Note: the PDK is modified. The flow below ran on IHP SG13G2 with a modified .lib file, in which the cells' delays, pin capacitances and power were randomly rescaled. The results are therefore not those of the original IHP SG13G2. The other PDK files (.lef, .gds, wire RC) are unchanged.

--- src/rtl/mnist_pkg.sv ---
// rtl/mnist_pkg.sv - shared types and default dimensions for the MNIST datapath
package mnist_pkg;

    typedef enum logic [2:0] {
        IDLE,
        ACCUM,
        DRAIN,
        LOAD,
        OUT
    } dense_state_e;

    localparam int DENSE1_IN_DIM   = 784;
    localparam int DENSE1_OUT_DIM  = 128;
    localparam int DENSE2_OUT_DIM  = 10;
    localparam int MAC_LAT_DEFAULT = 2;

    // Counter width that stays legal (>=1) for tiny or zero ranges.
    function automatic int cnt_width(input int n);
        return (n > 1) ? $clog2(n) : 1;
    endfunction

endpackage

--- src/rtl/elem_counter.sv ---
// rtl/elem_counter.sv - up-counter with enable, clear and terminal-count flag
module elem_counter #(
    parameter int WIDTH = 4,
    parameter int MAX   = 3
) (
    input  logic             clk,
    input  logic             rst,
    input  logic             clr,
    input  logic             en,
    output logic [WIDTH-1:0] cnt,
    output logic             tc
);

    localparam logic [WIDTH-1:0] MAX_V = WIDTH'(MAX);

    logic [WIDTH-1:0] cnt_q;
    logic [WIDTH-1:0] cnt_d;

    assign cnt = cnt_q;
    assign tc  = (cnt_q == MAX_V);

    // Wraps to zero on the terminal count so the next run starts clean.
    always_comb begin
        cnt_d = cnt_q;
        if (clr) begin
            cnt_d = '0;
        end else if (en) begin
            cnt_d = tc ? '0 : cnt_q + 1'b1;
        end
    end

    always_ff @(posedge clk) begin
        if (rst) begin
            cnt_q <= '0;
        end else begin
            cnt_q <= cnt_d;
        end
    end

endmodule

--- src/rtl/dense_layer_ctrl.sv ---
// rtl/dense_layer_ctrl.sv - dense layer sequencer; DENSE_CTRL_PERF_EN adds stall/cycle counters
module dense_layer_ctrl
    import mnist_pkg::*;
#(
    parameter int IN_DIM  = DENSE1_IN_DIM,
    parameter int MAC_LAT = MAC_LAT_DEFAULT,
    parameter int ADDR_W  = $clog2(IN_DIM)
) (
    input  logic              clk,
    input  logic              rst,
    input  logic              i_start,
    input  logic              i_valid,
    output logic              o_ready,
    output logic [ADDR_W-1:0] o_w_addr,
    output logic              o_mac_en,
    output logic              o_acc_clr,
    output logic              o_rf_load,
    output logic              o_valid,
    input  logic              i_ready,
    output logic              o_busy,
`ifdef DENSE_CTRL_PERF_EN
    output logic [31:0]       o_stall_cnt,
    output logic [31:0]       o_cycle_cnt,
`endif
    output logic              o_done
);

    localparam int DRAIN_W = cnt_width(MAC_LAT);
    localparam int DRAIN_MAX = (MAC_LAT > 0) ? MAC_LAT - 1 : 0;

    dense_state_e        state_q;
    dense_state_e        state_d;
    logic                start_acc;
    logic                handshake;
    logic                elem_last;
    logic                drain_last;
    logic [DRAIN_W-1:0]  drain_cnt;
    logic                drain_cnt_unused;

    assign start_acc = !rst && (state_q == IDLE) && i_start;
    assign handshake = !rst && (state_q == ACCUM) && i_valid;

    assign o_ready   = (state_q == ACCUM);
    assign o_mac_en  = handshake;
    assign o_acc_clr = start_acc;
    assign o_rf_load = (state_q == LOAD);
    assign o_valid   = (state_q == OUT);
    assign o_busy    = (state_q != IDLE);
    assign o_done    = !rst && (state_q == OUT) && i_ready;

    elem_counter #(.WIDTH(ADDR_W), .MAX(IN_DIM - 1)) u_elem_cnt (
        .clk (clk),
        .rst (rst),
        .clr (start_acc),
        .en  (handshake),
        .cnt (o_w_addr),
        .tc  (elem_last)
    );

    elem_counter #(.WIDTH(DRAIN_W), .MAX(DRAIN_MAX)) u_drain_cnt (
        .clk (clk),
        .rst (rst),
        .clr (start_acc),
        .en  (state_q == DRAIN),
        .cnt (drain_cnt),
        .tc  (drain_last)
    );

    assign drain_cnt_unused = ^drain_cnt;

    always_comb begin
        state_d = state_q;
        case (state_q)
            IDLE:    if (i_start) state_d = ACCUM;
            ACCUM:   if (handshake && elem_last) state_d = (MAC_LAT == 0) ? LOAD : DRAIN;
            DRAIN:   if (drain_last) state_d = LOAD;
            LOAD:    state_d = OUT;
            OUT:     if (i_ready) state_d = IDLE;
            default: state_d = IDLE;
        endcase
    end

    always_ff @(posedge clk) begin
        if (rst) begin
            state_q <= IDLE;
        end else begin
            state_q <= state_d;
        end
    end

`ifdef DENSE_CTRL_PERF_EN
    logic [31:0] stall_q;
    logic [31:0] stall_d;
    logic [31:0] cycle_q;
    logic [31:0] cycle_d;
    logic        stall_hit;

    assign stall_hit   = ((state_q == ACCUM) && !i_valid) || ((state_q == OUT) && !i_ready);
    assign o_stall_cnt = stall_q;
    assign o_cycle_cnt = cycle_q;

    always_comb begin
        stall_d = stall_q;
        cycle_d = cycle_q;
        if (start_acc) begin
            stall_d = '0;
            cycle_d = '0;
        end else begin
            if (stall_hit && (stall_q != '1)) stall_d = stall_q + 32'd1;
            if ((state_q != IDLE) && (cycle_q != '1)) cycle_d = cycle_q + 32'd1;
        end
    end

    always_ff @(posedge clk) begin
        if (rst) begin
            stall_q <= '0;
            cycle_q <= '0;
        end else begin
            stall_q <= stall_d;
            cycle_q <= cycle_d;
        end
    end
`endif

endmodule

--- config.mk ---
export PLATFORM = ihp-sg13g2
export DESIGN_NAME = dense_layer_ctrl
export DESIGN_NICKNAME = d
export VERILOG_FILES = /design/src/rtl/mnist_pkg.sv /design/src/rtl/elem_counter.sv /design/src/rtl/dense_layer_ctrl.sv
export SDC_FILE = /design/constraint.sdc
export NUM_CORES = 1
export LEC_CHECK = 0
export ABC_AREA = 1
export CAP_MARGIN = 0
export CORE_AREA = 25 25 88 91
export DETAILED_ROUTE_END_ITERATION = 8
export DIE_AREA = 0 0 113 116
export DONT_BUFFER_PORTS = 1
export HOLD_SLACK_MARGIN = 0.12
export LIB_FILES = /design/modified/sg13g2_stdcell_typ_1p20V_25C.lib
export PLACE_DENSITY = 0.61
export SLEW_MARGIN = 10
export SYNTH_ARGS = -nofsm -noshare
export SYNTH_HDL_FRONTEND = slang
export SYNTH_SLANG_ARGS = --single-unit
--- constraint.sdc ---
create_clock -name clk -period 1.6 [get_ports clk]
set_input_delay 0.24 -clock clk [delete_from_list [all_inputs] [get_ports clk]]
set_output_delay 0.24 -clock clk [all_outputs]
set_load 0.02 [all_outputs]
--- ihp-sg13g2_excerpts/config.mk ---
# Some lines of ihp-sg13g2/config.mk
# A value set with ?= is a default, which the design's own settings replace.
export DONT_USE_CELLS += \
sg13g2_lgcp_1 \
sg13g2_sighold \
sg13g2_slgcp_1 \
sg13g2_dfrbp_2
export IO_PLACER_V ?= Metal2
export IO_PLACER_H ?= Metal3
export MIN_ROUTING_LAYER    ?= Metal2
export MAX_ROUTING_LAYER    ?= Metal5
--- ihp-sg13g2_excerpts/tech.lef ---
# Some lines of ihp-sg13g2/lef/sg13g2_tech.lef
LAYER Metal2
  TYPE ROUTING ;
  DIRECTION VERTICAL ;
  PITCH 0.48 ;
  WIDTH 0.20 ;
END Metal2
LAYER Metal3
  TYPE ROUTING ;
  DIRECTION HORIZONTAL ;
  PITCH 0.42 ;
  WIDTH 0.20 ;
END Metal3
LAYER Metal4
  TYPE ROUTING ;
  DIRECTION VERTICAL ;
  PITCH 0.48 ;
  WIDTH 0.20 ;
END Metal4
LAYER Metal5
  TYPE ROUTING ;
  DIRECTION HORIZONTAL ;
  PITCH 0.42 ;
  WIDTH 0.20 ;
END Metal5
# Some lines of ihp-sg13g2/lef/sg13g2_stdcell.lef
SITE CoreSite
  CLASS CORE ;
  SIZE 0.48 BY 3.78 ;
END CoreSite
--- ihp-sg13g2_excerpts/setRC.tcl ---
# Some lines of ihp-sg13g2/setRC.tcl
# Resistance in kohm and capacitance in pF, per um of wire. Final timing uses extracted values instead.
set_layer_rc -layer Metal2 -resistance 2.53519E-03 -capacitance 1.69121E-04
set_layer_rc -layer Metal3 -resistance 1.54329E-03 -capacitance 1.82832E-04
set_layer_rc -layer Metal4 -resistance 6.31424E-04 -capacitance 1.66454E-04
set_layer_rc -layer Metal5 -resistance 6.84051E-04 -capacitance 8.57431E-05
set_wire_rc -signal -resistance 2.07259E-03 -capacitance 1.73072E-04
set_wire_rc -clock -resistance 2.48603E-03 -capacitance 1.44812E-04
--- ihp-sg13g2_excerpts/modified/cells.lib ---
/* modified .lib (not the original values) */
/* An excerpt, not the whole library; the values are the modified ones that the flow read. It holds,
   for a selection of cell families, the type with the most instances after synthesis of run 1. It
   also covers part of the worst setup path after synthesis of run 1. Delay tables are given for
   some arcs of that path, cut to the rows and columns near its slews and loads. Further tables are
   examples, with their first few index points only. Other cells, attributes and tables are omitted.
   */
/* /design/modified/sg13g2_stdcell_typ_1p20V_25C.lib (modified) */
library (sg13g2_stdcell_typ_1p20V_25C) {
  delay_model : table_lookup;
  capacitive_load_unit (1,pf);
  leakage_power_unit : "1pW";
  time_unit : "1ns";
  voltage_unit : "1V";
  input_threshold_pct_fall : 50;
  input_threshold_pct_rise : 50;
  nom_voltage : 1.2;
  output_threshold_pct_fall : 50;
  output_threshold_pct_rise : 50;
  slew_lower_threshold_pct_fall : 20;
  slew_lower_threshold_pct_rise : 20;
  slew_upper_threshold_pct_fall : 80;
  slew_upper_threshold_pct_rise : 80;
  power_lut_template (POWER_7x7ds1) {
    variable_1 : input_transition_time;
    variable_2 : total_output_net_capacitance;
  }
  lu_table_template (TIMING_DELAY_7x7ds1) {
    variable_1 : input_net_transition;
    variable_2 : total_output_net_capacitance;
  }
  power_lut_template (passive_POWER_7x1ds1) {
    variable_1 : input_transition_time;
  }
  cell (sg13g2_a21oi_1) {
    area : 9.072;
    cell_leakage_power : 108.753;
    pin (Y) {
      direction : "output";
      function : "!((A1*A2)+B1)";
      timing () {
        related_pin : "A1";
        timing_sense : negative_unate;
        timing_type : combinational;
        cell_rise (TIMING_DELAY_7x7ds1) {
          index_1 ("0.0186, 0.0966");
          index_2 ("0.001, 0.0234");
          values ( \
            "0.0727108, 0.27699", \
            "0.112604, 0.327301" \
          );
        }
      }
    }
    pin (A1) {
      direction : "input";
      capacitance : 0.00253169;
      rise_capacitance : 0.00250817;
      fall_capacitance : 0.00255521;
    }
    pin (A2) {
      direction : "input";
      capacitance : 0.00256157;
      rise_capacitance : 0.00260049;
      fall_capacitance : 0.00252265;
    }
    pin (B1) {
      direction : "input";
      capacitance : 0.00241776;
      rise_capacitance : 0.00247699;
      fall_capacitance : 0.00235854;
    }
  }
  cell (sg13g2_and3_1) {
    area : 12.7008;
    cell_leakage_power : 206.793;
    pin (X) {
      direction : "output";
      function : "(A*B*C)";
      timing () {
        related_pin : "A";
        timing_sense : positive_unate;
        timing_type : combinational;
        cell_rise (TIMING_DELAY_7x7ds1) {
          index_1 ("0.0186, 0.0966, 0.174");
          index_2 ("0.001, 0.0234, 0.039");
          values ( \
            "0.115972, 0.213505, 0.270218", \
            "0.156993, 0.255185, 0.312269", \
            "0.186855, 0.287028, 0.34414" \
          );
        }
      }
    }
    pin (A) {
      direction : "input";
      capacitance : 0.00218072;
      rise_capacitance : 0.0021746;
      fall_capacitance : 0.00218683;
    }
    pin (B) {
      direction : "input";
      capacitance : 0.00216239;
      rise_capacitance : 0.00219862;
      fall_capacitance : 0.00212617;
    }
    pin (C) {
      direction : "input";
      capacitance : 0.00216933;
      rise_capacitance : 0.00221588;
      fall_capacitance : 0.00212278;
    }
  }
  cell (sg13g2_dfrbpq_1) {
    area : 48.9888;
    cell_leakage_power : 444.149;
    pin (Q) {
      direction : "output";
      function : "IQ";
      timing () {
        related_pin : "CLK";
        timing_sense : non_unate;
        timing_type : rising_edge;
        cell_fall (TIMING_DELAY_7x7ds1) {
          index_1 ("0.0186, 0.0966");
          index_2 ("0.001, 0.0234, 0.039");
          values ( \
            "0.23297, 0.315768, 0.368034", \
            "0.28976, 0.372748, 0.425221" \
          );
        }
      }
    }
    pin (CLK) {
      direction : "input";
      capacitance : 0.00249271;
      rise_capacitance : 0.00267242;
      fall_capacitance : 0.00228306;
      internal_power () {
        rise_power (passive_POWER_7x1ds1) {
          index_1 ("0.0186, 0.0966, 0.174");
          values ( \
            "0.0135876, 0.0131124, 0.0131449" \
          );
        }
      }
    }
    pin (D) {
      direction : "input";
      capacitance : 0.00127766;
      rise_capacitance : 0.00126858;
      fall_capacitance : 0.00128675;
    }
    pin (RESET_B) {
      direction : "input";
      capacitance : 0.00457799;
      rise_capacitance : 0.00458693;
      fall_capacitance : 0.00457054;
    }
    ff (IQ,IQN) {
      clear : "RESET_B'";
      clocked_on : "CLK";
      next_state : "D";
    }
  }
  cell (sg13g2_inv_1) {
    area : 5.4432;
    cell_leakage_power : 69.3035;
    pin (Y) {
      direction : "output";
      function : "!(A)";
    }
    pin (A) {
      direction : "input";
      capacitance : 0.00298215;
      rise_capacitance : 0.00303597;
      fall_capacitance : 0.00292834;
    }
  }
  cell (sg13g2_inv_8) {
    area : 18.144;
    pin (Y) {
      direction : "output";
      function : "!(A)";
      timing () {
        related_pin : "A";
        timing_sense : negative_unate;
        timing_type : combinational;
        cell_rise (TIMING_DELAY_7x7ds1) {
          index_1 ("0.0186, 0.0966, 0.174");
          index_2 ("0.001, 0.1872");
          values ( \
            "0.0202513, 0.104939", \
            "0.0372615, 0.157499", \
            "0.0453881, 0.199222" \
          );
        }
      }
    }
    pin (A) {
      direction : "input";
      capacitance : 0.0233487;
      rise_capacitance : 0.0237662;
      fall_capacitance : 0.0229313;
    }
  }
  cell (sg13g2_nand2_1) {
    area : 7.2576;
    cell_leakage_power : 87.7452;
    pin (Y) {
      direction : "output";
      function : "!(A*B)";
      internal_power () {
        related_pin : "B";
        rise_power (POWER_7x7ds1) {
          index_1 ("0.0186, 0.0966, 0.174");
          index_2 ("0.001, 0.0234");
          values ( \
            "0.00191815, 0.00206323", \
            "0.00176814, 0.00192937", \
            "0.00188254, 0.00186873" \
          );
        }
      }
    }
    pin (A) {
      direction : "input";
      capacitance : 0.00274163;
      rise_capacitance : 0.00278126;
      fall_capacitance : 0.00270201;
    }
    pin (B) {
      direction : "input";
      capacitance : 0.00282921;
      rise_capacitance : 0.00294123;
      fall_capacitance : 0.00271719;
    }
  }
  cell (sg13g2_nand3_1) {
    area : 9.072;
    pin (Y) {
      direction : "output";
      function : "!(A*B*C)";
      timing () {
        related_pin : "A";
        timing_sense : negative_unate;
        timing_type : combinational;
        cell_fall (TIMING_DELAY_7x7ds1) {
          index_1 ("0.0186, 0.0966");
          index_2 ("0.001, 0.0234");
          values ( \
            "0.0390973, 0.160416", \
            "0.0617843, 0.193202" \
          );
        }
      }
    }
    pin (A) {
      direction : "input";
      capacitance : 0.00273578;
      rise_capacitance : 0.00276995;
      fall_capacitance : 0.00270161;
    }
    pin (B) {
      direction : "input";
      capacitance : 0.00285902;
      rise_capacitance : 0.00295916;
      fall_capacitance : 0.00275887;
    }
    pin (C) {
      direction : "input";
      capacitance : 0.00283021;
      rise_capacitance : 0.00294524;
      fall_capacitance : 0.00271519;
    }
  }
  cell (sg13g2_nor2_1) {
    area : 7.2576;
    cell_leakage_power : 88.7281;
    pin (Y) {
      direction : "output";
      function : "!(A+B)";
      internal_power () {
        related_pin : "B";
        rise_power (POWER_7x7ds1) {
          index_1 ("0.0186, 0.0966");
          index_2 ("0.001, 0.0234, 0.039");
          values ( \
            "0.00259791, 0.00308382, 0.00308673", \
            "0.00250089, 0.00278923, 0.00283054" \
          );
        }
      }
    }
    pin (A) {
      direction : "input";
      capacitance : 0.00285824;
      rise_capacitance : 0.00283145;
      fall_capacitance : 0.00288503;
    }
    pin (B) {
      direction : "input";
      capacitance : 0.00274392;
      rise_capacitance : 0.0028132;
      fall_capacitance : 0.00267462;
    }
  }
  cell (sg13g2_nor3_1) {
    area : 9.072;
    pin (Y) {
      direction : "output";
      function : "!(A+B+C)";
      timing () {
        related_pin : "C";
        timing_sense : negative_unate;
        timing_type : combinational;
        cell_rise (TIMING_DELAY_7x7ds1) {
          index_1 ("0.0186, 0.0966, 0.174");
          index_2 ("0.001, 0.0234");
          values ( \
            "0.0560694, 0.261021", \
            "0.0815266, 0.291026", \
            "0.0983257, 0.32196" \
          );
        }
      }
    }
    pin (A) {
      direction : "input";
      capacitance : 0.00283032;
      rise_capacitance : 0.00279192;
      fall_capacitance : 0.00286871;
    }
    pin (B) {
      direction : "input";
      capacitance : 0.00284092;
      rise_capacitance : 0.00283189;
      fall_capacitance : 0.00284997;
    }
    pin (C) {
      direction : "input";
      capacitance : 0.00272483;
      rise_capacitance : 0.00279761;
      fall_capacitance : 0.00265206;
    }
  }
  cell (sg13g2_o21ai_1) {
    area : 9.072;
    cell_leakage_power : 168.431;
    pin (Y) {
      direction : "output";
      function : "!((A1+A2)*B1)";
      timing () {
        related_pin : "A1";
        timing_sense : negative_unate;
        timing_type : combinational;
        cell_rise (TIMING_DELAY_7x7ds1) {
          index_1 ("0.0186, 0.0966");
          index_2 ("0.001, 0.0234");
          values ( \
            "0.104273, 0.348858", \
            "0.148743, 0.39941" \
          );
        }
      }
    }
    pin (A1) {
      direction : "input";
      capacitance : 0.00343898;
      rise_capacitance : 0.00353346;
      fall_capacitance : 0.0033445;
    }
    pin (A2) {
      direction : "input";
      capacitance : 0.00340741;
      rise_capacitance : 0.00359809;
      fall_capacitance : 0.00321673;
    }
    pin (B1) {
      direction : "input";
      capacitance : 0.00327382;
      rise_capacitance : 0.00336561;
      fall_capacitance : 0.00318203;
    }
  }
  cell (sg13g2_tiehi) {
    area : 7.2576;
    cell_leakage_power : 61.5501;
    pin (L_HI) {
      direction : "output";
      function : "1";
    }
  }
  cell (sg13g2_xnor2_1) {
    area : 14.5152;
    cell_leakage_power : 216.191;
    pin (Y) {
      direction : "output";
      function : "!(A^B)";
      timing () {
        related_pin : "A";
        timing_sense : non_unate;
        timing_type : combinational;
        cell_rise (TIMING_DELAY_7x7ds1) {
          index_1 ("0.0186, 0.0966, 0.174");
          index_2 ("0.001, 0.0234");
          values ( \
            "0.0679951, 0.233019", \
            "0.102422, 0.273229", \
            "0.123809, 0.307959" \
          );
        }
      }
    }
    pin (A) {
      direction : "input";
      capacitance : 0.00455365;
      rise_capacitance : 0.00458053;
      fall_capacitance : 0.00452677;
    }
    pin (B) {
      direction : "input";
      capacitance : 0.00412153;
      rise_capacitance : 0.00413878;
      fall_capacitance : 0.00410428;
    }
  }
}
# results with the modified .lib
# Yosys cells after proc, flatten, opt, wreduce, memory -nomap -nowiden
# Index checks and enable logic that the tools add are counted.
# classes
n_addsub	2
muxes	7
eq_ne	9
n_reduce_logical	12
# ops
operator	count
one-hot mux 3 bit (5 select lines)	1
2-to-1 mux 3 bit	4
adder 10 x 1 -> 10 bit (second input constant)	1
equality test 10 bit (second input constant)	1
2-to-1 mux 10 bit	1
logical AND 1 bit	7
equality test 3 x 2 -> 1 bit (second input constant)	2
!= test 2 x 1 -> 1 bit (second input constant)	2
!= test 2 bit (second input constant)	2
AND reduction 4 bit	1
equality test 3 x 1 -> 1 bit (second input constant)	1
equality test 3 bit (second input constant)	1
zero test 3 bit	1
nonzero test 3 bit	1
OR reduction 2 bit	1
adder 1 bit (second input constant)	1
zero test 1 bit	1
2-to-1 mux 1 bit	1
# word_totals
register_bits	14
input_bits	5
out_inout_bits	17

# Longest topological paths before layout
# Gate-level depths: netlist of run 1.
# logic_depth
ltp_word	6
depth_mapped	9

# Cells and area by module
# A second synthesis of run 1 with hierarchy kept.
# unflattened
cells_unflattened	123
area_unflattened_um2	1629.3
# modules_own_cells
module	instances	seq_area_each_um2	area_each_um2	cells_each
elem_counter (u_elem_cnt)	1	489.9	938.0	65
dense_layer_ctrl	1	147.0	587.9	50
elem_counter (u_drain_cnt)	1	49.0	103.4	8

# Least setup slack after synthesis of run 1
# Ideal clock, no wire load.
# synth_path
kind	flip-flop to flip-flop
from	reg state_q[1]
to	reg state_q[1]
slack_ps	352
period_less_slack_ps	1248
path_stages_with_launch	8
setup_time_ps	196
arrival_ps	1053
n_path_buf	0
cell_sequence	dfrbpq_1 -> inv_8 -> nand3_1 -> nor3_2 -> nand2_1 -> nor2_1 -> nor2_1 -> nor3_1
# synth_via
elab_chain_cells	6
elab_cells_between_ends	14
classes_between	eq/ne (8); mux (1); reduce/logical (5)
# synth_lines
element	line_no	text
start, declared	dense_layer_ctrl.sv:31	dense_state_e state_q;
start signal, assigned	dense_layer_ctrl.sv:87	state_q <= state_d;
equality test 3 x 1 -> 1 bit	dense_layer_ctrl.sv:41	assign handshake = !rst && (state_q == ACCUM) && i_valid;
logical AND 1 bit (2 in a row)	dense_layer_ctrl.sv:41	
net o_mac_en	dense_layer_ctrl.sv:15	output logic o_mac_en,
logical AND 1 bit	dense_layer_ctrl.sv:75	ACCUM: if (handshake && elem_last) state_d = (MAC_LAT == 0) ? LOAD : DRAIN;
!= test 2 x 1 -> 1 bit (no source line)	n/a	
AND reduction 4 bit (no source line)	n/a	
# The timed path passes the listed nets, and every way through them passes these cells.
# A chain may end at the register's enable or synchronous reset.

# Worst setup path after layout of run 1
# layout_path
from	reg state_q[1]
to	out o_mac_en
# layout_via
elab_chain_cells	3
# layout_lines
element	line_no
equality test 3 x 1 -> 1 bit	dense_layer_ctrl.sv:41
logical AND 1 bit (2 in a row)	dense_layer_ctrl.sv:41
end, declared	dense_layer_ctrl.sv:15
# Every way passes these cells.

# Cells and area after synthesis of run 1, for the excerpt's cell types
# synth_cells_by_type
cell	count	total_area_um2
nor2_1	22	159.7
nand2_1	18	130.6
dfrbpq_1	14	685.8
inv_1	14	76.2
nor3_1	9	81.6
nand3_1	7	63.5
inv_8	1	18.1
xnor2_1	1	14.5
and3_1	1	12.7
a21oi_1	1	9.1
o21ai_1	1	9.1
tiehi	1	7.3
other types (8)	19	197.8
all cells	109	1466.0

# Worst setup path after synthesis of run 1, arc by arc
# Ideal clock, no wire load.
# synth_path_start
kind	flip-flop to flip-flop
launch_clock_arrival_ns	0.0000
# synth_path_arcs
cell	pins	edges	input_transition_ns	load_cap_pF	arc_delay_ns
dfrbpq_1	CLK to Q	rise to fall	0.0000	0.0287	0.3198
inv_8	A to Y	fall to rise	0.1425	0.0172	0.0543
nand3_1	A to Y	rise to fall	0.0451	0.0136	0.1172
nor3_2	C to Y	fall to rise	0.1215	0.0404	0.2671
nand2_1	A to Y	rise to fall	0.2924	0.0081	0.1172
nor2_1	B to Y	fall to rise	0.0914	0.0028	0.0698
nor2_1	B to Y	rise to fall	0.0575	0.0026	0.0380
nor3_1	C to Y	fall to rise	0.0510	0.0013	0.0691
# synth_path_end
arrival_ns	1.0526
required_time_ns	1.4043
slack_ns	0.3516

# results with the modified .lib
==> impl_metrics.xml, run 1 <==
<?xml version="1.0" encoding="UTF-8"?>
<metrics>
  <group name="run_status">
    <metric name="outcome" unit="">complete, no violations</metric>
  </group>
  <group name="clock_network">
    <metric name="post-cts-setup-buffers" unit="">0</metric>
    <metric name="clkLatencyLatePin" unit="ns">0.16</metric>
    <metric name="clock-sinks" unit="">14</metric>
    <metric name="clockRootBuffer" unit="">buf_2</metric>
    <metric name="cts-htree-levels" unit="">1</metric>
    <metric name="clkTransAtPathRegs" unit="ns">0.07</metric>
    <metric name="maximum_buffer_depth_of_the_clock_tree" unit="">2</metric>
    <metric name="cts_inserted_buffers" unit="">3</metric>
    <metric name="tritoncts" unit="">built</metric>
    <metric name="cells_resized_by_post_cts_repair" unit="">0</metric>
  </group>
  <group name="global_route">
    <metric name="antenna_violations_before_repair" unit="">0</metric>
    <metric name="grt_overflow_total" unit="">0</metric>
    <metric name="pin_count_of_the_biggest_net_entering_global_routing" unit="">8</metric>
    <metric name="first_global_vias" unit="">695</metric>
    <metric name="grt_usage" unit="">0.0312</metric>
    <metric name="grt_pass1_wl" unit="um">4410</metric>
  </group>
  <group name="worst_setup_path">
    <metric name="worst_ep_required_time" unit="ns">1.36</metric>
    <metric name="startpoint_type" unit="">flip-flop</metric>
    <metric name="crit_type" unit="">reg -&gt; out</metric>
    <metric name="crit_path_cell_trace" unit="">inv_8 &gt; nand3_1 &gt; nor3_2 &gt; buf_1</metric>
    <metric name="endpoint_kind" unit="">output pin</metric>
    <metric name="data_arrival_critical_path" unit="ns">1.14</metric>
    <metric name="critical-path-max-stage-delay" unit="ns">0.38</metric>
    <metric name="timing.critical_path.fanout_max" unit="">6</metric>
    <metric name="cp_slowest_cell" unit="">dfrbpq_1</metric>
  </group>
  <group name="sta">
    <metric name="final_min_period_over_clock_period" unit="">0.862</metric>
    <metric name="rsz_0062_raised_after_global_routing" unit="">no</metric>
    <metric name="setup_viol" unit="">0</metric>
    <metric name="final-hold-violation-count" unit="">0</metric>
    <metric name="clock.fmax" unit="MHz">725</metric>
    <metric name="fanout_violations" unit="">0</metric>
    <metric name="timing.final.crit_period" unit="ns">1.38</metric>
    <metric name="clock-skew-final" unit="ns">0.00187</metric>
    <metric name="tns" unit="ns">0</metric>
    <metric name="timing.slew.headroom" unit="">0.890</metric>
    <metric name="final_max_slew_viol_count" unit="">0</metric>
    <metric name="worst_slew_pin_slew" unit="ns">0.275</metric>
  </group>
  <group name="final_layout">
    <metric name="antenna_cells" unit="">0</metric>
    <metric name="fillers" unit="">265</metric>
    <metric name="layout.nets" unit="">143</metric>
    <metric name="area_growth_syn_to_layout" unit="%">14.4</metric>
    <metric name="share_of_layout_cells_above_drive_strength_1" unit="">0.0735</metric>
  </group>
  <group name="placed_design">
    <metric name="placement.io_buffers" unit="">0</metric>
    <metric name="finalWeightedCongestion" unit="">0.487</metric>
    <metric name="dp_hpwl" unit="um">2320</metric>
  </group>
  <group name="detailed_routing">
    <metric name="route.metal3.wl" unit="um">1100</metric>
    <metric name="avgViaCountPerCell" unit="">5.26</metric>
    <metric name="num_vias" unit="">715</metric>
    <metric name="wirelength" unit="um">2760</metric>
    <metric name="ant_nets" unit="">0</metric>
    <metric name="routed-wl-metal4" unit="um">54</metric>
    <metric name="metal2_length" unit="um">1610</metric>
    <metric name="detailedRoute.firstPassIterationCount" unit="">4</metric>
    <metric name="detail_route.drc_violations" unit="">0</metric>
    <metric name="initialDrtViolationCount" unit="">54</metric>
    <metric name="detail_route.wl_per_cell" unit="um">20.3</metric>
  </group>
  <group name="synthesis">
    <metric name="synth-warning-count" unit="">1</metric>
    <metric name="netlist.top_cell.by_area" unit="">dfrbpq_1</metric>
    <metric name="netlist-cell-type-count" unit="">20</metric>
    <metric name="synthesis.area_per_instance" unit="um^2">13.4</metric>
    <metric name="netlist_instances" unit="">109</metric>
    <metric name="synth_seq_cells" unit="">14</metric>
    <metric name="synth_sequential_area_ratio" unit="">0.468</metric>
    <metric name="synth_top_cell_area_share" unit="">0.468</metric>
    <metric name="largest_cells_by_area_after_synthesis" unit="">dfrbpq_1 47%, nor2_1 11%, nand2_1 8.9%, nor3_1 5.6%, inv_1 5.2%</metric>
    <metric name="netlist_area" unit="um^2">1470</metric>
  </group>
  <group name="worst_hold_path">
    <metric name="hold_class" unit="">in -&gt; reg</metric>
  </group>
  <group name="die">
    <metric name="design.core.area" unit="um^2">4010</metric>
    <metric name="taps" unit="">0</metric>
    <metric name="initial_core_util" unit="">0.366</metric>
    <metric name="io_pins" unit="">22</metric>
    <metric name="fp.dieW" unit="um">113</metric>
    <metric name="die-height" unit="um">116</metric>
    <metric name="num_rows" unit="">17</metric>
    <metric name="design.die.area" unit="um^2">13100</metric>
  </group>
  <group name="power">
    <metric name="pwr_cell_area" unit="nW/um^2">436</metric>
    <metric name="report.power.total" unit="mW">0.732</metric>
    <metric name="leakage" unit="nW">155</metric>
    <metric name="power.ir.vdd_worst" unit="mV">2.08</metric>
  </group>
  <group name="flow_run">
    <metric name="max-cap-violations" unit="">0</metric>
  </group>
</metrics>
## cells by family after synthesis
kind of cell           count (synthesis)  synth area share
AO/OA/AOI/OAI                          2            0.0124
buffers and inverters                 17            0.0743
XOR/XNOR                               1           0.00990
other                                  1           0.00495
AND/OR/NAND/NOR                       74             0.431
flip-flops                            14             0.468
## synth_stat cells
cell type and instances:
inv_8 1, nor2_2 1, tiehi 1, nand2_1 18
a21oi_1 1, nand3b_1 2, nor2_1 22, nand3_1 7
nor2b_2 2, dfrbpq_1 14, xnor2_1 1, nand2b_1 5
inv_2 2, nand4_1 3, nor3_1 9, nor2b_1 3
nor3_2 1, and3_1 1, o21ai_1 1, inv_1 14
## per-stage QoR
stage	setup WS [ns]	instance area [um^2]	hold WS (ns)	std cells	utilization
final	0.221	1680	0.205	136	0.418
after global routing	0.0681	1680	0.199	136	0.418
after CTS	0.192	1660	0.135	135	0.414
after detailed placement	0.273	1630	0.333	132	0.407
after global placement	0.321	1630	0.323	132	0.407
after floorplan	0.352	1560	0.318	122	-
## worst max-delay path: cells and delay by family (launching register included)
kind	cells	cell delay, ns
DFF	1	0.38
and+or+nand+nor	2	0.33
buffers and inverters	2	0.26
## layout make-up
class | count | area [um^2] | area share
clock buffer | 3 | 27.2 | 0.0162
inverter | 17 | 109 | 0.0649
timing repair buffer | 11 | 88.9 | 0.0530
multi-input combinational | 77 | 664 | 0.396
tie | 14 | 102 | 0.0606
sequential | 14 | 686 | 0.409
## layout by cell type (no fill, tap or decap), drive strengths merged
cell / instances
nor2: 23
nand2: 18
inv: 17
dfrbpq: 14
tiehi: 14
buf: 13
nor3: 10
nand3: 7
nand2b: 5
nor2b: 5
nand4: 3
nand3b: 2
and3: 1
xnor2: 1
a21oi: 1
o21ai: 1
dlygate4sd3: 1
## state kept, by name, indices dropped and copies added, names as in the netlist
name / flops
state_q: 3
u_elem_cnt.cnt: 10
u_drain_cnt.cnt: 1
## routing by layer
layer	global-route usage	part of all wire	vias up
Metal2	0.0798	0.58	304
Metal1	-	-	395
Metal3	0.0479	0.40	16
Metal5	0	0	-
Metal4	0	0.020	0
## power breakdown
group	internal (mW)	total, mW	switching [mW]
sequential	0.579	0.581	0.00140
clock	0.0476	0.112	0.0645
combinational	0.0126	0.0386	0.0260
## what timing repair did
item	4_1_cts	5_1_grt
endpoints found under the hold margin	0	1
hold buffers	0	1
endpoints found under the setup margin	0	0
## final timing paths
| check | start | endpoint | slack (ns) | cells after the start |
|---|---|---|---|---|
| max | state_q[1]$_SDFFE_PP0P_ | o_mac_en | 0.22 | 4 |
| min | rst | state_q[0]$_SDFFE_PP0P_ | 0.20 | 3 |
| max reg2reg | state_q[1]$_SDFFE_PP0P_ | u_elem_cnt.cnt[7]$_SDFFE_PP0P_ | 0.25 | 8 |
| min reg2reg | u_drain_cnt.cnt$_SDFFE_PP0P_ | u_drain_cnt.cnt$_SDFFE_PP0P_ | 0.46 | 2 |
(Power assumes the default switching activity.)
==> run 2: changes to the inputs <==
--- a/config.mk
+++ b/config.mk
@@ -5,7 +5,6 @@
 export SDC_FILE = /design/constraint.sdc
 export NUM_CORES = 1
 export LEC_CHECK = 0
-export ABC_AREA = 1
 export CAP_MARGIN = 0
 export CORE_AREA = 25 25 88 91
 export DETAILED_ROUTE_END_ITERATION = 8
@@ -13,6 +12,7 @@
 export DONT_BUFFER_PORTS = 1
 export HOLD_SLACK_MARGIN = 0.12
 export LIB_FILES = /design/modified/sg13g2_stdcell_typ_1p20V_25C.lib
+export MAX_ROUTING_LAYER = Metal4
 export PLACE_DENSITY = 0.61
 export SLEW_MARGIN = 10
 export SYNTH_ARGS = -nofsm -noshare
# results with the modified .lib
==> run 2 against run 1 <==
Against the previous run: clock-buffer cell count unchanged; sequential cell count unchanged; non-clock buffer count is 3 higher; setup slack got worse by 0.0050 ns; area after synthesis shrank 0.87%; register-to-register slack worse by 0.02 ns; first-iteration DRC count decreased by 43%; final area shrank 2.2%; via count fell by 8.1%; worst hold slack improved by 0.070 ns; critical path type unchanged; largest cell class unchanged; largest power group unchanged.
==> impl_metrics.xml, run 2 <==
<?xml version="1.0" encoding="UTF-8"?>
<metrics>
  <group name="detailed_routing">
    <metric name="initialDrtViolationCount" unit="">31</metric>
    <metric name="metal2_length" unit="um">1410</metric>
    <metric name="ant_nets" unit="">0</metric>
    <metric name="routed-wl-metal4" unit="um">12</metric>
    <metric name="num_vias" unit="">657</metric>
    <metric name="wirelength" unit="um">2730</metric>
    <metric name="avgViaCountPerCell" unit="">5.57</metric>
    <metric name="detail_route.wl_per_cell" unit="um">23.1</metric>
    <metric name="detailedRoute.firstPassIterationCount" unit="">4</metric>
    <metric name="route.metal3.wl" unit="um">1310</metric>
    <metric name="detail_route.drc_violations" unit="">0</metric>
  </group>
  <group name="synthesis">
    <metric name="netlist_area" unit="um^2">1450</metric>
    <metric name="synth_seq_cells" unit="">14</metric>
    <metric name="synth-warning-count" unit="">1</metric>
    <metric name="synth_ff_type" unit="">dfrbpq_1</metric>
    <metric name="netlist-cell-type-count" unit="">28</metric>
    <metric name="most_instantiated_library_cell_after_synthesis" unit="">dfrbpq_1</metric>
    <metric name="synthesis.area_per_instance" unit="um^2">16.0</metric>
    <metric name="netlist.top_cell.by_area" unit="">dfrbpq_1</metric>
    <metric name="synth_sequential_area_ratio" unit="">0.472</metric>
    <metric name="netlist_instances" unit="">91</metric>
    <metric name="synth_top_cell_area_share" unit="">0.472</metric>
    <metric name="synth.cells.most_frequent" unit="">14 x dfrbpq_1, 9 x nand2_1, 9 x nor2_1</metric>
    <metric name="largest_cells_by_area_after_synthesis" unit="">dfrbpq_1 47%, nand2_1 4.5%, nor2_1 4.5%, a21oi_1 4.4%, o21ai_1 4.4%</metric>
  </group>
  <group name="sta">
    <metric name="final_max_slew_viol_count" unit="">0</metric>
    <metric name="worst_slew_pin_slew" unit="ns">0.349</metric>
    <metric name="fanout_violations" unit="">0</metric>
    <metric name="rsz_0062_raised_after_global_routing" unit="">no</metric>
    <metric name="setup_viol" unit="">0</metric>
    <metric name="layout_setup_ws" unit="ns">0.216</metric>
    <metric name="timing.slew.headroom" unit="">0.861</metric>
    <metric name="clock.fmax" unit="MHz">723</metric>
    <metric name="final_min_period_over_clock_period" unit="">0.865</metric>
    <metric name="clock-skew-final" unit="ns">0.00196</metric>
    <metric name="fin_hold_ws" unit="ns">0.275</metric>
    <metric name="tns" unit="ns">0</metric>
    <metric name="timing.final.crit_period" unit="ns">1.38</metric>
    <metric name="final-hold-violation-count" unit="">0</metric>
  </group>
  <group name="placed_design">
    <metric name="standard_cell_area_after_detailed_placement" unit="um^2">1600</metric>
    <metric name="dp_hpwl" unit="um">2260</metric>
    <metric name="finalWeightedCongestion" unit="">0.662</metric>
    <metric name="placement.io_buffers" unit="">0</metric>
    <metric name="place.detailed.instances" unit="">114</metric>
    <metric name="dp_slack" unit="ns">0.263</metric>
  </group>
  <group name="power">
    <metric name="power.share.combinational" unit="">0.047</metric>
    <metric name="p_seq_frac" unit="">0.801</metric>
    <metric name="clkPwrFrac" unit="">0.152</metric>
    <metric name="switchingPower" unit="mW">0.0864</metric>
    <metric name="leakage" unit="nW">155</metric>
    <metric name="sw_frac_of_total" unit="">0.119</metric>
    <metric name="internal-power" unit="mW">0.639</metric>
    <metric name="power.ir.vdd_worst" unit="mV">1.45</metric>
    <metric name="pwr_cell_area" unit="nW/um^2">442</metric>
    <metric name="report.power.total" unit="mW">0.726</metric>
  </group>
  <group name="worst_hold_path">
    <metric name="hp-start" unit="">i_ready</metric>
    <metric name="hold-path-cell-count" unit="">3</metric>
    <metric name="hold_class" unit="">in -&gt; reg</metric>
    <metric name="hold_end" unit="">state_q[2]$_SDFFE_PP0P_</metric>
  </group>
  <group name="final_layout">
    <metric name="fillers" unit="">279</metric>
    <metric name="antenna_cells" unit="">0</metric>
    <metric name="share_of_layout_cells_above_drive_strength_1" unit="">0.0678</metric>
    <metric name="flip_flop_count_of_the_largest_register_after_layout" unit="">10</metric>
    <metric name="layout_cell_area_excl_fill" unit="um^2">1640</metric>
    <metric name="final_cell_mix" unit="">14 x dfrbpq_1, 14 x tiehi, 13 x buf_1, 9 x nand2_1, 9 x nor2_1</metric>
    <metric name="fin_util" unit="">0.409</metric>
    <metric name="layout.nets" unit="">125</metric>
    <metric name="final_cell_count_no_fill" unit="">118</metric>
    <metric name="area_growth_syn_to_layout" unit="%">12.9</metric>
  </group>
  <group name="global_route">
    <metric name="antenna_violations_before_repair" unit="">0</metric>
    <metric name="grt_pass1_wl" unit="um">4250</metric>
    <metric name="pin_count_of_the_biggest_net_entering_global_routing" unit="">9</metric>
    <metric name="grt_overflow_total" unit="">0</metric>
    <metric name="grt_usage" unit="">0.0415</metric>
    <metric name="first_global_vias" unit="">660</metric>
  </group>
  <group name="worst_setup_path">
    <metric name="rr_startpoint" unit="">u_elem_cnt.cnt[2]$_SDFFE_PP0P_</metric>
    <metric name="critical-path-max-stage-delay" unit="ns">0.35</metric>
    <metric name="startpoint_type" unit="">flip-flop</metric>
    <metric name="critical_path.reg2reg.endpoint" unit="">u_elem_cnt.cnt[9]$_SDFFE_PP0P_</metric>
    <metric name="top_cell_family_by_delay_on_the_critical_path" unit="">simple AND/OR/NAND/NOR gates</metric>
    <metric name="r2r_setup_slack" unit="ns">0.23</metric>
    <metric name="worst-path-buf-inv" unit="">1</metric>
    <metric name="crit_type" unit="">reg -&gt; out</metric>
    <metric name="r2r.worst_path.cells" unit="">4</metric>
    <metric name="timing.critical_path.fanout_max" unit="">5</metric>
    <metric name="worst_ep_required_time" unit="ns">1.36</metric>
    <metric name="data_arrival_critical_path" unit="ns">1.14</metric>
    <metric name="crit_path_cell_trace" unit="">buf_1 &gt; nor2_1 &gt; nand2_1 &gt; nor3_1</metric>
    <metric name="cp_slowest_cell" unit="">dfrbpq_1</metric>
    <metric name="endpoint_kind" unit="">output pin</metric>
  </group>
  <group name="die">
    <metric name="num_rows" unit="">17</metric>
    <metric name="fp.dieW" unit="um">113</metric>
    <metric name="design.die.area" unit="um^2">13100</metric>
    <metric name="io_pins" unit="">22</metric>
    <metric name="initial_core_util" unit="">0.362</metric>
    <metric name="design.core.area" unit="um^2">4010</metric>
    <metric name="die-height" unit="um">116</metric>
    <metric name="taps" unit="">0</metric>
  </group>
  <group name="run_status">
    <metric name="outcome" unit="">complete, no violations</metric>
  </group>
  <group name="clock_network">
    <metric name="clockRootBuffer" unit="">buf_2</metric>
    <metric name="tritoncts" unit="">built</metric>
    <metric name="maximum_buffer_depth_of_the_clock_tree" unit="">2</metric>
    <metric name="cts-htree-levels" unit="">1</metric>
    <metric name="cts_inserted_buffers" unit="">3</metric>
    <metric name="post-cts-setup-buffers" unit="">0</metric>
    <metric name="clkTransAtPathRegs" unit="ns">0.07</metric>
    <metric name="clock-sinks" unit="">14</metric>
    <metric name="clkLatencyLatePin" unit="ns">0.16</metric>
  </group>
  <group name="flow_run">
    <metric name="max-cap-violations" unit="">0</metric>
  </group>
</metrics>
-- run 2: layout make-up --
type                    count  area (um^2)  share of cell area
clock buffers               3         27.2              0.0166
inverters                   6         32.7              0.0199
repair buffers             14          111              0.0675
flip-flops and latches     14          686               0.418
multi-input cells          67          682               0.416
tie cells                  14          102              0.0619
-- run 2: tightest hold or removal path: cells and delay by family --
| family | cells | cell delay (ns) |
|---|---|---|
| AO/OA/AOI/OAI | 1 | 0.08 |
| AND/OR/NAND/NOR | 1 | 0.04 |
| buffers and inverters | 1 | 0.03 |
-- run 2: how the worst max path moves through the flow --
stage | start | endpoint | depth (start not counted)
floorplan | u_elem_cnt.cnt[1]$_SDFFE_PP0P_ | u_elem_cnt.cnt[6]$_SDFFE_PP0P_ | 5
finish | state_q[1]$_SDFFE_PP0P_ | o_done | 4
CTS | state_q[1]$_SDFFE_PP0P_ | o_done | 4
global placement | u_elem_cnt.cnt[5]$_SDFFE_PP0P_ | u_elem_cnt.cnt[9]$_SDFFE_PP0P_ | 4
detailed placement | u_elem_cnt.cnt[2]$_SDFFE_PP0P_ | u_elem_cnt.cnt[6]$_SDFFE_PP0P_ | 5
global route | state_q[1]$_SDFFE_PP0P_ | o_done | 4
-- run 2: cells by family (layout without fill, tap and decap cells) --
family | after synthesis | count (layout) | share of synthesized area
AND/OR/NAND/NOR | 44 | 44 | 0.292
AO/OA/AOI/OAI | 17 | 17 | 0.115
flip-flops | 14 | 14 | 0.472
buffers and inverters | 9 | 23 | 0.0537
XOR/XNOR | 5 | 5 | 0.0499
other | 1 | 14 | 0.00499
multiplexers | 1 | 1 | 0.0125
-- run 2: repair_timing --
item | CTS | global route
hold buffers | 0 | 1
resized for setup | 0 | 0
hold endpoints to repair | 0 | 3
-- run 2: power groups by stage --
stage	registers (mW)	logic (mW)	clock network, mW
global placement	0.593	0.0312	0
detailed placement	0.593	0.0318	0
CTS	0.580	0.0319	0.117
floorplan	0.594	0.0240	0
finish	0.581	0.0338	0.111
global route	0.579	0.0380	0.131
-- run 2: per-layer routing --
metal | up-vias | GRT usage | part of all wire
Metal5 | - | - | 0
Metal1 | 368 | - | -
Metal4 | 0 | 0 | 0.0044
Metal2 | 285 | 0.0717 | 0.52
Metal3 | 4 | 0.0504 | 0.48
==> run 3: changes to the inputs <==
--- a/config.mk
+++ b/config.mk
@@ -6,14 +6,14 @@
 export NUM_CORES = 1
 export LEC_CHECK = 0
 export CAP_MARGIN = 0
-export CORE_AREA = 25 25 88 91
+export CORE_MARGIN = 25
+export CORE_UTILIZATION = 35
 export DETAILED_ROUTE_END_ITERATION = 8
-export DIE_AREA = 0 0 113 116
 export DONT_BUFFER_PORTS = 1
 export HOLD_SLACK_MARGIN = 0.12
 export LIB_FILES = /design/modified/sg13g2_stdcell_typ_1p20V_25C.lib
 export MAX_ROUTING_LAYER = Metal4
-export PLACE_DENSITY = 0.61
+export PLACE_DENSITY = 0.58
 export SLEW_MARGIN = 10
 export SYNTH_ARGS = -nofsm -noshare
 export SYNTH_HDL_FRONTEND = slang
# results with the modified .lib
==> run 3 against run 2 <==
Against the previous run: die area about the same; clock-buffer cell count unchanged; global-route usage up 0.18 points; final cell count stayed put; register-to-register slack about the same; clock power rose by 5%; total power is 0.56% higher; critical endpoint unchanged; sequential power about the same; setup slack worse by 0.0041 ns; first-iteration DRC count rose by 48%; sequential cell count unchanged.
==> impl_metrics.xml, run 3 (synthesis gave the netlist of run 2 again) <==
<?xml version="1.0" encoding="UTF-8"?>
<metrics>
  <group name="worst_setup_path">
    <metric name="worst_ep_required_time" unit="ns">1.36</metric>
    <metric name="crit_path_cell_trace" unit="">buf_1 &gt; nor2_1 &gt; nand2_1 &gt; nor3_1</metric>
    <metric name="critical-path-max-stage-delay" unit="ns">0.37</metric>
    <metric name="critical_path.reg2reg.endpoint" unit="">u_elem_cnt.cnt[9]$_SDFFE_PP0P_</metric>
    <metric name="cp_slowest_cell" unit="">dfrbpq_1</metric>
    <metric name="timing.critical_path.fanout_max" unit="">5</metric>
    <metric name="data_arrival_critical_path" unit="ns">1.15</metric>
    <metric name="r2r.worst_path.cells" unit="">4</metric>
    <metric name="crit_type" unit="">reg -&gt; out</metric>
    <metric name="worst-path-buf-inv" unit="">1</metric>
    <metric name="endpoint_kind" unit="">output pin</metric>
    <metric name="top_cell_family_by_delay_on_the_critical_path" unit="">simple AND/OR/NAND/NOR gates</metric>
    <metric name="setup.worst_path.start" unit="">state_q[1]$_SDFFE_PP0P_</metric>
    <metric name="critical_path_cell_count" unit="">4</metric>
    <metric name="r2r_setup_slack" unit="ns">0.24</metric>
    <metric name="rr_startpoint" unit="">u_elem_cnt.cnt[5]$_SDFFE_PP0P_</metric>
    <metric name="timing.critical_path.to" unit="">o_done</metric>
    <metric name="startpoint_type" unit="">flip-flop</metric>
  </group>
  <group name="sta">
    <metric name="final_max_slew_viol_count" unit="">0</metric>
    <metric name="clock-skew-final" unit="ns">0.00254</metric>
    <metric name="timing.slew.headroom" unit="">0.864</metric>
    <metric name="timing.final.crit_period" unit="ns">1.39</metric>
    <metric name="layout_setup_ws" unit="ns">0.212</metric>
    <metric name="worst_slew_pin_slew" unit="ns">0.341</metric>
    <metric name="final-hold-violation-count" unit="">0</metric>
    <metric name="fanout_violations" unit="">0</metric>
    <metric name="clock.fmax" unit="MHz">720</metric>
    <metric name="tns" unit="ns">0</metric>
    <metric name="final_min_period_over_clock_period" unit="">0.868</metric>
    <metric name="setup_viol" unit="">0</metric>
    <metric name="rsz_0062_raised_after_global_routing" unit="">no</metric>
  </group>
  <group name="placed_design">
    <metric name="placement.io_buffers" unit="">0</metric>
    <metric name="finalWeightedCongestion" unit="">0.608</metric>
    <metric name="dp_hpwl" unit="um">2280</metric>
    <metric name="dp_slack" unit="ns">0.266</metric>
    <metric name="place.detailed.instances" unit="">114</metric>
  </group>
  <group name="detailed_routing">
    <metric name="detail_route.drc_violations" unit="">0</metric>
    <metric name="avgViaCountPerCell" unit="">5.60</metric>
    <metric name="num_vias" unit="">661</metric>
    <metric name="initialDrtViolationCount" unit="">46</metric>
    <metric name="detail_route.wl_per_cell" unit="um">23.9</metric>
    <metric name="wirelength" unit="um">2820</metric>
    <metric name="ant_nets" unit="">0</metric>
    <metric name="detailedRoute.firstPassIterationCount" unit="">3</metric>
  </group>
  <group name="clock_network">
    <metric name="cells_resized_by_post_cts_repair" unit="">0</metric>
    <metric name="cts-htree-levels" unit="">1</metric>
    <metric name="cts_inserted_buffers" unit="">3</metric>
    <metric name="maximum_buffer_depth_of_the_clock_tree" unit="">2</metric>
    <metric name="clockRootBuffer" unit="">buf_2</metric>
    <metric name="clock-sinks" unit="">14</metric>
    <metric name="tritoncts" unit="">built</metric>
    <metric name="clkTransAtPathRegs" unit="ns">0.08</metric>
    <metric name="clkLatencyLatePin" unit="ns">0.17</metric>
  </group>
  <group name="power">
    <metric name="leakage" unit="nW">146</metric>
    <metric name="pwr_cell_area" unit="nW/um^2">445</metric>
    <metric name="report.power.total" unit="mW">0.730</metric>
    <metric name="power.ir.vdd_worst" unit="mV">2.76</metric>
  </group>
  <group name="final_layout">
    <metric name="share_of_layout_cells_above_drive_strength_1" unit="">0.0678</metric>
    <metric name="final_cell_mix" unit="">14 x dfrbpq_1, 14 x tiehi, 13 x buf_1, 9 x nand2_1, 9 x nor2_1</metric>
    <metric name="area_growth_syn_to_layout" unit="%">12.9</metric>
    <metric name="layout.nets" unit="">125</metric>
    <metric name="antenna_cells" unit="">0</metric>
    <metric name="fillers" unit="">263</metric>
    <metric name="final_cell_count_no_fill" unit="">118</metric>
    <metric name="flip_flop_count_of_the_largest_register_after_layout" unit="">10</metric>
    <metric name="fin_util" unit="">0.425</metric>
  </group>
  <group name="die">
    <metric name="taps" unit="">0</metric>
    <metric name="fp.dieW" unit="um">114</metric>
    <metric name="die-height" unit="um">114</metric>
    <metric name="design.core.area" unit="um^2">3860</metric>
    <metric name="design.die.area" unit="um^2">13100</metric>
    <metric name="initial_core_util" unit="">0.376</metric>
    <metric name="num_rows" unit="">16</metric>
    <metric name="io_pins" unit="">22</metric>
  </group>
  <group name="global_route">
    <metric name="grt_pass1_wl" unit="um">4330</metric>
    <metric name="grt_usage" unit="">0.0433</metric>
    <metric name="grt_overflow_total" unit="">0</metric>
    <metric name="pin_count_of_the_biggest_net_entering_global_routing" unit="">9</metric>
    <metric name="antenna_violations_before_repair" unit="">0</metric>
    <metric name="first_global_vias" unit="">656</metric>
  </group>
  <group name="worst_hold_path">
    <metric name="hold_class" unit="">in -&gt; reg</metric>
  </group>
  <group name="flow_run">
    <metric name="max-cap-violations" unit="">0</metric>
  </group>
  <group name="run_status">
    <metric name="outcome" unit="">complete, no violations</metric>
  </group>
</metrics>
run 3: cell counts in the layout (fill, tap and decap cells not counted):
Identical to the previous run, type by type.
run 3: stage by stage:
| stage | hold slack, ns | area (um^2) |
|---|---|---|
| after floorplan | 0.311 | 1550 |
| after global routing | 0.123 | 1640 |
| after global placement | 0.315 | 1600 |
| final | 0.149 | 1640 |
| after detailed placement | 0.322 | 1600 |
| after CTS | 0.122 | 1620 |
run 3: worst min-delay path by stage:
| stage | slack (ns) | cells past startpoint | end | start |
|---|---|---|---|---|
| 6_report | 0.15 | 1 | state_q[0]$_SDFFE_PP0P_ | rst |
| 3_3_place_gp | 0.31 | 1 | state_q[1]$_SDFFE_PP0P_ | rst |
| 3_5_place_dp | 0.32 | 1 | state_q[1]$_SDFFE_PP0P_ | rst |
| 4_1_cts | 0.12 | 1 | state_q[1]$_SDFFE_PP0P_ | rst |
| 5_1_grt | 0.12 | 1 | state_q[0]$_SDFFE_PP0P_ | rst |
| 2_1_floorplan | 0.31 | 1 | state_q[1]$_SDFFE_PP0P_ | rst |
run 3: per-layer routing:
metal,global-route usage,up-vias,routed length [um]
Metal5,-,-,0
Metal4,0,0,0
Metal3,0.0528,0,1310
Metal2,0.0742,292,1510
Metal1,-,369,-
run 3: repair_timing:
item / in CTS / in global routing
hold buffers: 0 / 1
setup buffers: 0 / 0
endpoints found under the hold margin: 0 / 2
run 3: layout make-up:
type                       instances  area [um^2]  area share
clock buffer                       3         27.2      0.0166
inverter                           6         32.7      0.0199
multi-input combinational         67          682       0.416
sequential                        14          686       0.418
tie                               14          102      0.0619
timing repair buffer              14          111      0.0675
run 3: power breakdown:
part / switching (mW) / total [mW] / internal (mW)
sequential: 0.00154 / 0.581 / 0.579
combinational: 0.0220 / 0.0337 / 0.0116
clock: 0.0677 / 0.116 / 0.0477
total: 0.0913 / 0.730 / 0.638
run 3: worst register-to-register path, stage by stage, from the launching register on:
cell	delay, ns
dfrbpq_1	0.41
and4_1	0.32
a22oi_1	0.13
o21ai_1	0.18
a21oi_1	0.13
